`src/rtl/thirty_two_bit_descrambler.sv`:
```
// rtl/thirty_two_bit_descrambler.sv - receive-side LFSR descrambler for the 32-bit XOR datapath
//
// Each accepted word is XORed with the current key, and then the key advances
// one Galois LFSR step. The output has a single registered stage.
//
// Ports:
//   clk        - single clock, rising edge
//   rst_n      - asynchronous active-low reset
//   seed_load  - one-cycle pulse: load key from seed (zero -> DEFAULT_SEED), enter RUN
//   seed       - new key value, sampled with seed_load
//   din        - scrambled input word
//   in_valid   - din is valid
//   in_ready   - block accepts din this cycle
//   dout       - descrambled word (registered)
//   out_valid  - dout is valid
//   out_ready  - consumer accepts dout this cycle
//   word_cnt   - words accepted since last seed_load or reset (wraps at 2^16)
//   running    - 1 once seeded (RUN state)

module thirty_two_bit_descrambler_key_step #(
  parameter logic [31:0] POLY = 32'h80200003
) (
  input  logic [31:0] key,
  output logic [31:0] key_next
);

  // Galois form: shift right, fold the feedback mask in when the bit shifted
  // out was a one.
  assign key_next = (key >> 1) ^ (key[0] ? POLY : 32'h0000_0000);

endmodule

module thirty_two_bit_descrambler #(
  parameter logic [31:0] POLY         = 32'h80200003,
  parameter logic [31:0] DEFAULT_SEED = 32'hFFFFFFFF
) (
  input  logic        clk,
  input  logic        rst_n,
  input  logic        seed_load,
  input  logic [31:0] seed,
  input  logic [31:0] din,
  input  logic        in_valid,
  output logic        in_ready,
  output logic [31:0] dout,
  output logic        out_valid,
  input  logic        out_ready,
  output logic [15:0] word_cnt,
  output logic        running
);

  typedef enum logic {
    IDLE = 1'b0,
    RUN  = 1'b1
  } state_t;

  state_t      state;
  state_t      state_next;
  logic [31:0] key;
  logic [31:0] key_next;
  logic [31:0] seed_key;
  logic        accept;
  logic        drain;

  thirty_two_bit_descrambler_key_step #(
    .POLY (POLY)
  ) u_key_step (
    .key      (key),
    .key_next (key_next)
  );

  // State register.
  always_ff @(posedge clk or negedge rst_n) begin
    if (!rst_n) begin
      state <= IDLE;
    end else begin
      state <= state_next;
    end
  end

  // Next state: a seed load always lands in RUN; only reset leaves it.
  always_comb begin
    state_next = state;
    if (seed_load) begin
      state_next = RUN;
    end
  end

  // State-derived outputs.
  always_comb begin
    running = 1'b0;
    if (state == RUN) begin
      running = 1'b1;
    end
  end

  // Ready only depends on our own state and the consumer, never on in_valid,
  // so the producer may wait for ready before raising valid. A seed load
  // blocks input for that cycle so the old key is never used on it.
  assign in_ready = running & ~seed_load & (~out_valid | out_ready);
  assign accept   = in_valid & in_ready;
  assign drain    = out_valid & out_ready;

  // A zero seed would lock the LFSR at zero, so it is replaced.
  assign seed_key = (seed == 32'h0000_0000) ? DEFAULT_SEED : seed;

  // Key and word counter move only on seed loads and accepts.
  always_ff @(posedge clk or negedge rst_n) begin
    if (!rst_n) begin
      key      <= DEFAULT_SEED;
      word_cnt <= 16'h0000;
    end else if (seed_load) begin
      key      <= seed_key;
      word_cnt <= 16'h0000;
    end else if (accept) begin
      key      <= key_next;
      word_cnt <= word_cnt + 16'h0001;
    end
  end

  // Output stage. A pending word is untouched by seed_load and holds while
  // the consumer stalls; accept and drain together refill it in place.
  always_ff @(posedge clk or negedge rst_n) begin
    if (!rst_n) begin
      dout      <= 32'h0000_0000;
      out_valid <= 1'b0;
    end else if (accept) begin
      dout      <= din ^ key;
      out_valid <= 1'b1;
    end else if (drain) begin
      out_valid <= 1'b0;
    end
  end

endmodule
```
`config.mk`:
```
export PLATFORM = asap7
export DESIGN_NAME = thirty_two_bit_descrambler
export DESIGN_NICKNAME = d
export VERILOG_FILES = /design/src/rtl/thirty_two_bit_descrambler.sv
export SDC_FILE = /design/constraint.sdc
export NUM_CORES = 1
export LEC_CHECK = 0
export ABC_AREA = 1
export BUFFER_PORTS_ARGS = -buffer_cell BUFx2_ASAP7_75t_R
export CAP_MARGIN = 20
export CORE_MARGIN = 2
export CORE_UTILIZATION = 46
export CORNER = TC
export CTS_CLUSTER_DIAMETER = 25
export DETAILED_ROUTE_END_ITERATION = 8
export GPL_TIMING_DRIVEN = 1
export PLACE_DENSITY = 0.68
export SLEW_MARGIN = 40
export SYNTH_ARGS = -nofsm -noshare
export SYNTH_HDL_FRONTEND = slang
export SYNTH_SLANG_ARGS = --single-unit
```
`constraint.sdc`:
```
# times in ps, capacitances in fF
create_clock -name clk -period 670 [get_ports clk]
set_input_delay 33.5 -clock clk [delete_from_list [all_inputs] [get_ports clk]]
set_output_delay 33.5 -clock clk [all_outputs]
set_load 2 [all_outputs]
```
# Word level (Yosys, flattened, before mapping)
# Cells that the tools add are included.
[classes] add_sub_neg=1 muxes=9 bitwise_logic=9 n_reduce_logical=3
[op_table] cell="two-way mux 32 bit" n=4
[op_table] cell="logical NOT 32 bit" n=1
[op_table] cell="two-way mux 16 bit" n=2
[op_table] cell="bitwise XOR 31 x 32 -> 32 bit" n=1
[op_table] cell="bitwise XOR 32 bit" n=1
[op_table] cell="adder 16 x 1 -> 16 bit (second input constant)" n=1
[op_table] cell="AND 1 bit" n=4
[op_table] cell="nonzero test 2 bit" n=2
[op_table] cell="two-way mux 1 bit" n=3
[op_table] cell="NOT 1 bit" n=2
[op_table] cell="OR 1 bit" n=1
[word_totals] register_bits=82 in_bits=69 output_inout_bits=51 elab_cells=27

# Longest topological paths before layout
# Gate-level depths: netlist of the first run.
[logic_depth] word_depth=6 mapped_depth=9 ltp_nobuf=7

# Modules after synthesis
# A second synthesis of the first run with hierarchy kept.
[unflattened] hier_cells=592 area_unflattened_um2=79.665
[by_module_without_submodules] module="thirty_two_bit_descrambler" instances=1 cells_each=560 area_each_um2=77.026 seq_area_each_um2=31.085
[by_module_without_submodules] module="thirty_two_bit_descrambler_key_step" instances=1 cells_each=32 area_each_um2=2.639 seq_area_each_um2=0.000

# Worst setup path before layout of the first run
# OpenSTA, ideal clock, no wires.
[synth_timing] path_kind="register -> register" startpoint="register state" endpoint="register key[22]" setup_time_ps=28.3 t_arrival_ps=203.7 required_ps=641.7 setup_slack_ps=437.9 path_stages_with_launch=8 n_path_buf=2 synth_period_minus_slack_ps=232.1 cell_sequence="DFFASRHQNx1 > NOR2x2 > NAND3x2 > AND2x4 > BUFx12f > BUFx6f > AOI22x1 > OAI21x1"
[synth_between] elab_chain_cells=5
[synth_lines] item="start, declared" line_no="56" source="state_t state;"
[synth_lines] item="start signal, assigned" line_no="76" source="state <= state_next;"
[synth_lines] item="two-way mux 1 bit" line_no="91" source="if (state == RUN) begin"
[synth_lines] item="AND 1 bit (2 in a row)" line_no="99" source="assign in_ready = running & ~seed_load & (~out_valid | out_ready);"
[synth_lines] item="AND 1 bit" line_no="100" source="assign accept = in_valid & in_ready;"
[synth_lines] item="nonzero test 2 bit (no source line)"
[synth_lines] item="end signal, assigned" line_no="112" source="key <= seed_key;"
[synth_lines] item="end signal, assigned" line_no="115" source="key <= key_next;"
[synth_lines] item="end, declared" line_no="58" source="logic [31:0] key;"
# No other way between the ends.
# A chain may end at the register's enable or synchronous reset.

# Worst setup path in the final report of the first run
[layout_timing] startpoint="register state" endpoint="register word_cnt[1]"
[layout_between] elab_chain_cells=5
[layout_lines] item="two-way mux 1 bit" line_no="91"
[layout_lines] item="AND 1 bit (2 in a row)" line_no="99"
[layout_lines] item="AND 1 bit" line_no="100"
[layout_lines] item="nonzero test 2 bit (no source line)"
[layout_lines] item="end signal, assigned" line_no="116" source="word_cnt <= word_cnt + 16'h0001;"
[layout_lines] item="end, declared" line_no="47" source="output logic [15:0] word_cnt,"
# No other way between the ends.

==> results.sh, run 1 <==
export IMPL_path_clk_slew_ps=25
export IMPL_post_route_period_util_pct=59.7
export IMPL_seq_area_um2=31.1
export IMPL_critPathKind="flop to flop"
export IMPL_critical_path_required_ps=717
export IMPL_critPathSlowestCell="INVx4"
export IMPL_arrival_ps=447
export IMPL_synthCells=531
export IMPL_clockBufferDepth=2
export IMPL_finalSetupViolations=0
export IMPL_port_buffers=119
export IMPL_areaGrowthSynthToFinish_pct=23.0
export IMPL_place_hpwl_mm=1.23
export IMPL_fp_coreArea_um2=158
export IMPL_cts_buffers=9
export IMPL_postCtsHoldBufs=37
export IMPL_first_global_vias=5047
export IMPL_h_tree_depth=3
export IMPL_r2r_cells=5
export IMPL_cts_setup_buffers=0
export IMPL_hold_path_depth=4
export IMPL_track_usage_pct=7.18
export IMPL_rsz0062_at_grt="false"
export IMPL_multi_input_area_um2=37.0
export IMPL_cts_tree="done"
export IMPL_synth_common_cells="INVx1 (92), DFFASRHQNx1 (82), OAI21x1 (46)"
export IMPL_ios=120
export IMPL_worst_pin_slew_ps=182
export IMPL_clock_sinks=82
export IMPL_cts_resized=0
export IMPL_grt_max_degree=68
export IMPL_grt_util_m2_pct=15.7
export IMPL_hp_class="primary input to flop"
export IMPL_vdd_drop_max_uv=1070
export IMPL_end_kind="flop"
export IMPL_gr_total_overflow=0
export IMPL_setup_ws_ps=270
export IMPL_outcome="finished clean"
export IMPL_drtIter0Drc=101
export IMPL_netlist_area_um2=75.7
export IMPL_power_leakage_nw=61.4
export IMPL_drive_gt1_share_pct=35.5
export IMPL_synth_area_top_cells="DFFASRHQNx1 (41%), OAI21x1 (7.1%), XNOR2x2 (6.8%)"
export IMPL_drtAntennaViolNets=0
export IMPL_tns_ps=0
export IMPL_final_nets=827
export IMPL_ys_flop_type="DFFASRHQNx1"
export IMPL_via_per_inst=6.19
export IMPL_fmax_ghz=2.50
export IMPL_syn_area_per_cell_um2=0.142
export IMPL_startpoint_type="flop"
export IMPL_maxCapViolCount=0
export IMPL_place_congestion=0.582
export IMPL_finalMaxSlewViolations=0
export IMPL_grt_pass1_wl_mm=2.60
export IMPL_synth_most_common_cell="INVx1"
export IMPL_use_m4_pct=2.64
export IMPL_synthDistinctLibCells=27
export IMPL_ys_seq_area_share_pct=41.1
export IMPL_ctsRootBufferMaster="BUFx4"
export IMPL_die_width_um=16.8
export IMPL_ys_warn_count=1
export IMPL_synth_top_area_share_pct=41.1
export IMPL_num_antenna_cells=0
export IMPL_max_stage_delay_ps=110
export IMPL_fin_crit_ps=400
export IMPL_routedWlPerCell_um=1.92
export IMPL_async_flop_share_pct=100
export IMPL_p_per_area_nw_per_um2=4010
export IMPL_synth_area_leader_cell="DFFASRHQNx1"
export IMPL_initial_core_util_pct=47.8
export IMPL_grt_busiest_layer="M2"
export IMPL_dp_slack_ps=276
export IMPL_skew_ps=4.32
export IMPL_placed_area_um2=88.1
export IMPL_rows=46
export IMPL_critPathMaxFanout=67
export IMPL_dieArea_um2=283
export IMPL_ys_ff_latch=82
export IMPL_fillers=856
export IMPL_dr_pass1_iters=4
export IMPL_drcViolationCount=0
export IMPL_design_area_um2=93.0
export IMPL_path_cells="NOR2x2 -> NAND3x2 -> INVx4 -> NAND2x1 -> AND3x2"
export IMPL_clk_latency_ps=65
export IMPL_die_h_um=16.8
export IMPL_vias=5293
export IMPL_hold_viol=0
export IMPL_grt_use_m3_pct=13.7
export IMPL_routed_wl_mm=1.65
export IMPL_slew_headroom_pct=43.0
==> final timing paths <==
check	endpoint	start	slack, ps
min in group asynchronous	dout[25]	rst_n	11
worst min register to register	state	state	67
worst max register to register	word_cnt[1]	state	270
max in group asynchronous	key[4]	rst_n	490
worst min-delay path	key[10]	seed[10]	3
worst max-delay path	word_cnt[1]	state	270
==> state kept, by name (all words and copies together), names as in the netlist <==
register / count
dout: 32
key: 32
word_cnt: 16
out_valid: 1
state: 1
==> layer usage <==
| metal | up-vias | routed length [µm] |
|---|---|---|
| M4 | 90 | 165 |
| M1 | 2048 | - |
| M6 | 0 | 0 |
| M3 | 275 | 771 |
| M5 | 0 | 86 |
| M7 | - | 0 |
| M2 | 2880 | 621 |
==> through the flow <==
step                      utilization (%)  std cells  power (W)  hold slack, ps
after global routing                 58.8        855   0.000388           0.168
after detailed placement             55.6        799   0.000280            54.0
after floorplan                         -        612   0.000246            6.83
after CTS                            58.5        852   0.000376           0.727
final                                58.8        855   0.000373            3.20
after global placement               55.3        797   0.000277            55.0
==> where the power goes <==
| group | internal (W) | leakage, nW | total (W) | switching [W] |
|---|---|---|---|---|
| Combinational | 0.0000649 | 45.6 | 0.000131 | 0.0000658 |
| Clock | 0.0000453 | 2.14 | 0.0000939 | 0.0000487 |
| Sequential | 0.000138 | 13.7 | 0.000148 | 0.0000104 |
| Total | 0.000248 | 61.4 | 0.000373 | 0.000125 |
==> cell type report <==
| class | count | area share [%] |
|---|---|---|
| tie cells | 82 | 3.86 |
| inverters | 94 | 4.51 |
| clock buffers | 15 | 1.82 |
| clock inverters | 1 | 0.0784 |
| flip-flops and latches | 82 | 33.4 |
| well taps | 92 | 2.88 |
| multi-input cells | 325 | 39.8 |
| repair buffers | 164 | 13.7 |
==> worst max-delay path, delay by kind of cell, from the launching register on <==
family	cells	cell delay, ps
simple gates	4	184
flops	1	76
buf+inv	1	110
==> cell usage in the layout (no fill, tap or decap), types with 2 or more instances in the layout <==
cell type	synthesis	final
BUFx2	8	159
INVx1	92	91
XOR2x2	4	4
AND3x1	8	8
TIEHIx1	1	82
BUFx3	11	4
AND2x2	42	42
AO21x1	34	34
INVx3	1	2
BUFx8	0	2
NAND2x1	32	32
AOI22x1	32	32
NOR2x1	36	36
NAND3x1	9	9
DFFASRHQNx1	82	82
NOR3x1	3	3
NAND2x2	4	4
XNOR2x2	32	32
BUFx4	0	9
BUFx10	0	3
OAI21x1	46	46
AOI21x1	36	36
NOR2x2	3	3
==> cell families after synthesis <==
family | synth area share (%)
compound gates | 23.0
simple gates | 18.3
buf+inv | 9.96
flops | 41.1
xor+xnor | 7.63
other cells | 0.0578
(Power assumes the default switching activity.)
==> run 2: changes to the inputs <==
Settings changed: ABC_AREA 1 to 0.
Clock period 670 ps to 385 ps, I/O delays scaled along.
==> run 2 against run 1 <==
Synthesized area shrank 6.3%; via count grew 1.2%; worst setup slack lost 190 ps; fmax grew 33%; critical path depth shrank 1; non-clock buffer count grew 12; count of clock-buffer cells in the layout shrank 1; routed wire length grew 4.7%; first-iteration DRC count grew 36%; design area shrank 3.9%; critical endpoint is now key[1].
==> results.sh, run 2 <==
export IMPL_outcome="finished clean"
export IMPL_finalMaxSlewViolations=0
export IMPL_synthCells=477
export IMPL_cts_tree="done"
export IMPL_placedCellCount=749
export IMPL_reg_top3="dout x32, key x32, word_cnt x16"
export IMPL_rows=45
export IMPL_synth_top_area_share_pct=43.9
export IMPL_multi_input_area_um2=34.4
export IMPL_wl_m4_um=181
export IMPL_p_sw_w=0.000202
export IMPL_tns_ps=0
export IMPL_first_global_vias=4925
export IMPL_slew_headroom_pct=56.5
export IMPL_fin_crit_ps=301
export IMPL_synth_common_cells="DFFASRHQNx1 (82), INVx1 (55), OR4x1 (41)"
export IMPL_ys_seq_area_share_pct=43.9
export IMPL_r2r_end="key[1]"
export IMPL_initial_core_util_pct=47.4
export IMPL_power_leakage_nw=60.5
export IMPL_dieArea_um2=269
export IMPL_timing_rr_start="state"
export IMPL_path_cells="OR2x2 -> OR3x1 -> OA22x2 -> NAND3x2"
export IMPL_areaGrowthSynthToFinish_pct=26.1
export IMPL_cts_buffers=9
export IMPL_final_nets=782
export IMPL_synth_area_leader_cell="DFFASRHQNx1"
export IMPL_post_route_period_util_pct=78.2
export IMPL_setup_ws_ps=83.9
export IMPL_arrival_ps=346
export IMPL_async_flop_share_pct=100
export IMPL_dp_slack_ps=79.1
export IMPL_startpoint_type="flop"
export IMPL_ys_flop_type="DFFASRHQNx1"
export IMPL_final_common_cell="BUFx2"
export IMPL_r2r_cells=4
export IMPL_hold_viol=0
export IMPL_p_total_w=0.000626
export IMPL_dr_pass1_iters=4
export IMPL_p_comb_share_pct=32.4
export IMPL_wl_m2_um=650
export IMPL_track_usage_pct=7.79
export IMPL_h_tree_depth=3
export IMPL_hold_start="seed_load"
export IMPL_grt_pass1_wl_mm=2.64
export IMPL_fillers=801
export IMPL_fp_coreArea_um2=150
export IMPL_fmax_ghz=3.32
export IMPL_num_antenna_cells=0
export IMPL_ios=120
export IMPL_grt_use_m3_pct=14.6
export IMPL_drcViolationCount=0
export IMPL_hp_class="primary input to flop"
export IMPL_syn_area_per_cell_um2=0.149
export IMPL_routed_wl_mm=1.72
export IMPL_seq_area_um2=31.1
export IMPL_hold_end="word_cnt[15]"
export IMPL_critPathSlowestCell="OR3x1"
export IMPL_grt_busiest_layer="M2"
export IMPL_ctsRootBufferMaster="BUFx4"
export IMPL_path_clk_slew_ps=24
export IMPL_switching_share_pct=32.3
export IMPL_ys_warn_count=1
export IMPL_use_m4_pct=2.52
export IMPL_via_per_inst=6.64
export IMPL_place_congestion=0.590
export IMPL_worst_pin_slew_ps=139
export IMPL_max_stage_delay_ps=84
export IMPL_die_h_um=16.4
export IMPL_synthDistinctLibCells=29
export IMPL_p_per_area_nw_per_um2=7000
export IMPL_critical_path_required_ps=430
export IMPL_synth_area_top_cells="DFFASRHQNx1 (44%), XNOR2x2 (8.1%), OR4x1 (5.9%)"
export IMPL_drtIter0Drc=137
export IMPL_synth_most_common_cell="DFFASRHQNx1"
export IMPL_die_width_um=16.4
export IMPL_hold_path_depth=4
export IMPL_internal_power_w=0.000423
export IMPL_vdd_drop_max_uv=1900
export IMPL_grt_util_m2_pct=18.0
export IMPL_critPathMaxFanout=17
export IMPL_drive_gt1_share_pct=46.7
export IMPL_ys_ff_latch=82
export IMPL_gr_total_overflow=0
export IMPL_rsz0062_at_grt="false"
export IMPL_final_cells=807
export IMPL_clk_latency_ps=64
export IMPL_vias=5356
export IMPL_maxCapViolCount=0
export IMPL_netlist_area_um2=70.9
export IMPL_drtAntennaViolNets=0
export IMPL_routedWlPerCell_um=2.14
export IMPL_clockPowerShare_pct=26.6
export IMPL_end_kind="flop"
export IMPL_r2r_setup_slack_ps=84
export IMPL_port_buffers=119
export IMPL_finalSetupViolations=0
export IMPL_grt_max_degree=35
export IMPL_m3_length_um=798
export IMPL_critPathKind="flop to flop"
export IMPL_skew_ps=3.84
export IMPL_place_hpwl_mm=1.31
export IMPL_seq_power_share_pct=41.0
export IMPL_clockBufferDepth=2
export IMPL_clock_sinks=82
export IMPL_final_cell_mix="BUFx2 (162), DFFASRHQNx1 (82), TIEHIx1 (82)"
run 2: cell types whose count changed in the layout (fill, tap and decap cells not counted), sizes merged, moves of 28 or more:
cell and change:
NOR2 -28, OAI21 -44, OA211 +30, OR4 +41
AOI22 -32, AOI21 -36, INV -39
run 2: logic make-up (layout without fill, tap and decap cells):
kind of cell / after synthesis / in the layout / synth area share, %
DFF: 82 / 82 / 43.9
AOI/OAI and AO/OA: 83 / 83 / 12.9
other: 1 / 82 / 0.0617
xor gates and xnor gates: 36 / 36 / 8.15
and+or+nand+nor: 188 / 188 / 27.5
buffers and inverters: 87 / 246 / 7.59
run 2: power by group through the flow:
stage / clock, W / combinational [W] / sequential (W)
CTS: 0.000168 / 0.000204 / 0.000256
global placement: 0 / 0.000192 / 0.000262
global route: 0.000176 / 0.000214 / 0.000258
detailed placement: 0 / 0.000196 / 0.000262
floorplan: 0 / 0.000139 / 0.000257
finish: 0.000166 / 0.000203 / 0.000256
run 2: repair_timing:
action                                 in CTS  in global routing
gates resized for setup                     0                  0
hold buffers                               38                  5
endpoints found under the hold margin      91                 12
setup buffers                               0                  0
run 2: area by class of cell:
| type | count | area share [%] |
|---|---|---|
| Clock buffer | 14 | 1.92 |
| Multi-Input combinational cell | 307 | 38.5 |
| Sequential cell | 82 | 34.8 |
| Inverter | 55 | 2.69 |
| Clock inverter | 1 | 0.0816 |
| Timing Repair Buffer | 176 | 15.1 |
| Tie cell | 82 | 4.01 |
| Tap cell | 90 | 2.94 |
run 2: through the flow:
step                utilization, %  area, µm²  hold WS, ps
finish                        59.7       89.4         9.30
global route                  59.7       89.4         5.28
CTS                           59.5       89.0       0.0360
detailed placement            56.5       84.4         27.5
global placement              56.0       83.8         50.2
floorplan                        -       74.4        -7.42
run 2: metal layers:
| layer | part of all wire [%] | up-vias |
|---|---|---|
| M7 | 0 | - |
| M4 | 11 | 79 |
| M6 | 0 | 0 |
| M3 | 46 | 359 |
| M2 | 38 | 2924 |
| M1 | - | 1994 |
| M5 | 5.3 | 0 |
run 2: worst max path at each step:
stage	endpoint	slack (ps)	startpoint	cells after the start
after global placement	key[21]	82	state	4
final	key[1]	84	state	4
after global routing	key[1]	71	state	4
after detailed placement	key[21]	79	state	4
after floorplan	word_cnt[6]	128	word_cnt[0]	4
after CTS	key[1]	80	state	4
run 2: worst max-delay path, delay by kind of cell, from the launching register on:
kind             cells  cell delay, ps
AND/OR/NAND/NOR      3             152
flip-flops           1              75
AO/OA/AOI/OAI        1              54
==> run 3: changes to the inputs <==
Settings changed: PLACE_DENSITY 0.68 to 0.71.
Clock period 385 ps to 259 ps, I/O delays scaled along.
==> run 3 against run 2 <==
Die area unchanged; global-route usage is 0.39 points higher; clock power rose by 60%; worst setup slack got worse by 77 ps; hold slack worse by 7.0 ps; routed wire length grew 3.3%; design area up 2.7%; sequential power increased by 49%; utilization up 1.6 points; largest cell class unchanged.
==> results.sh, run 3 (synthesis gave the netlist of run 2 again) <==
export IMPL_clock_sinks=82
export IMPL_fp_coreArea_um2=150
export IMPL_num_antenna_cells=0
export IMPL_final_cells=828
export IMPL_areaGrowthSynthToFinish_pct=29.6
export IMPL_clockBufferDepth=2
export IMPL_routed_wl_mm=1.78
export IMPL_timing_rr_start="word_cnt[2]"
export IMPL_worst_pin_slew_ps=130
export IMPL_p_per_area_nw_per_um2=10400
export IMPL_tns_ps=0
export IMPL_rows=45
export IMPL_critPathKind="flop to flop"
export IMPL_slew_headroom_pct=59.3
export IMPL_gr_total_overflow=0
export IMPL_p_total_w=0.000955
export IMPL_port_buffers=119
export IMPL_dr_pass1_iters=4
export IMPL_finalMaxSlewViolations=0
export IMPL_post_route_period_util_pct=97.5
export IMPL_maxCapViolCount=0
export IMPL_die_width_um=16.4
export IMPL_hold_viol=0
export IMPL_hp_class="primary input to flop"
export IMPL_critical_path_required_ps=305
export IMPL_startpoint_type="flop"
export IMPL_vias=5463
export IMPL_placedCellCount=780
export IMPL_design_area_um2=91.8
export IMPL_critPathMaxFanout=6
export IMPL_first_global_vias=5290
export IMPL_dieArea_um2=269
export IMPL_whs_ps=2.28
export IMPL_placed_area_um2=87.3
export IMPL_fin_crit_ps=252
export IMPL_fillers=817
export IMPL_r2r_end="word_cnt[6]"
export IMPL_via_per_inst=6.60
export IMPL_hold_end="key[18]"
export IMPL_routedWlPerCell_um=2.15
export IMPL_r2r_cells=4
export IMPL_drcViolationCount=0
export IMPL_grt_max_degree=34
export IMPL_drtAntennaViolNets=0
export IMPL_skew_ps=5.04
export IMPL_ios=120
export IMPL_final_common_cell="BUFx2"
export IMPL_initial_core_util_pct=47.4
export IMPL_grt_pass1_wl_mm=2.79
export IMPL_arrival_ps=298
export IMPL_drive_gt1_share_pct=48.5
export IMPL_die_h_um=16.4
export IMPL_r2r_setup_slack_ps=7
export IMPL_reg_top3="dout x32, key x32, word_cnt x16"
export IMPL_place_hpwl_mm=1.38
export IMPL_h_tree_depth=3
export IMPL_final_nets=804
export IMPL_path_clk_slew_ps=25
export IMPL_finalSetupViolations=0
export IMPL_end_kind="flop"
export IMPL_drtIter0Drc=132
export IMPL_clk_latency_ps=65
export IMPL_place_congestion=0.581
export IMPL_ctsRootBufferMaster="BUFx4"
export IMPL_track_usage_pct=8.18
export IMPL_final_cell_mix="BUFx2 (150), DFFASRHQNx1 (82), TIEHIx1 (82)"
export IMPL_power_leakage_nw=66.0
export IMPL_hold_start="seed[18]"
export IMPL_rsz0062_at_grt="false"
export IMPL_cts_tree="done"
export IMPL_fmax_ghz=3.96
export IMPL_vdd_drop_max_uv=3230
export IMPL_outcome="finished clean"
export IMPL_cts_buffers=9
export IMPL_hold_path_depth=5
run 3: changes by cell type in the layout (fill, tap and decap cells not counted):
cell and change:
OR4x1 -1, BUFx16f -2, BUFx8 -2, NOR2x2 +1, OR4x2 +1, BUFx10 +3, NOR2x1 -1, BUFx2 -12
BUFx6f +11, INVx3 -1, BUFx3 +24
run 3: stage by stage:
step / utilization [%] / worst slack (ps)
2_1_floorplan: - / 2.38
3_3_place_gp: 58.4 / -9.97
3_5_place_dp: 58.4 / -11.4
4_1_cts: 61.2 / 1.35
5_1_grt: 61.4 / 0.583
6_report: 61.4 / 6.56
run 3: worst max path at each step:
| stage | startpoint | to | depth (start not counted) |
|---|---|---|---|
| after floorplan | word_cnt[0] | word_cnt[6] | 4 |
| after global placement | seed[4] | key[0] | 6 |
| after detailed placement | seed[18] | key[0] | 6 |
| after CTS | word_cnt[3] | word_cnt[6] | 4 |
| after global routing | state | key[1] | 4 |
| final | word_cnt[2] | word_cnt[6] | 4 |
run 3: report_power, final:
| part | switching, W | leakage (nW) | internal, W |
|---|---|---|---|
| clock | 0.000125 | 2.54 | 0.000140 |
| sequential | 0.0000309 | 13.6 | 0.000350 |
| combinational | 0.000148 | 49.8 | 0.000161 |
run 3: worst max-delay path: stages, from the launching register on:
cell	delay (ps)
DFFASRHQNx1	64
OR4x2	59
OR5x1	66
NAND2x1	16
OA211x2	27
run 3: layer usage:
metal	wire, µm	part of all wire, %	track usage (%)
M2	657	37	18.4
M3	833	47	15.7
M4	203	11	3.05
M5	84	4.7	2.92
M6	0	0	0
M7	0	0	0
run 3: cell type report:
class	count	area (µm²)	area share (%)
clock buffer	14	1.91	2.08
inverter	55	2.41	2.62
multi-input combinational	307	34.4	37.5
sequential	82	31.1	33.9
tap	90	2.62	2.86
tie	82	3.59	3.91
timing repair buffer	198	15.8	17.2
run 3: what timing repair did:
| item | CTS | global route |
|---|---|---|
| hold buffers | 32 | 0 |
| gates resized for setup | 0 | 2 |
| endpoints found under the hold margin | 49 | 0 |
| setup endpoints to repair | 0 | 10 |
| setup buffers | 0 | 2 |
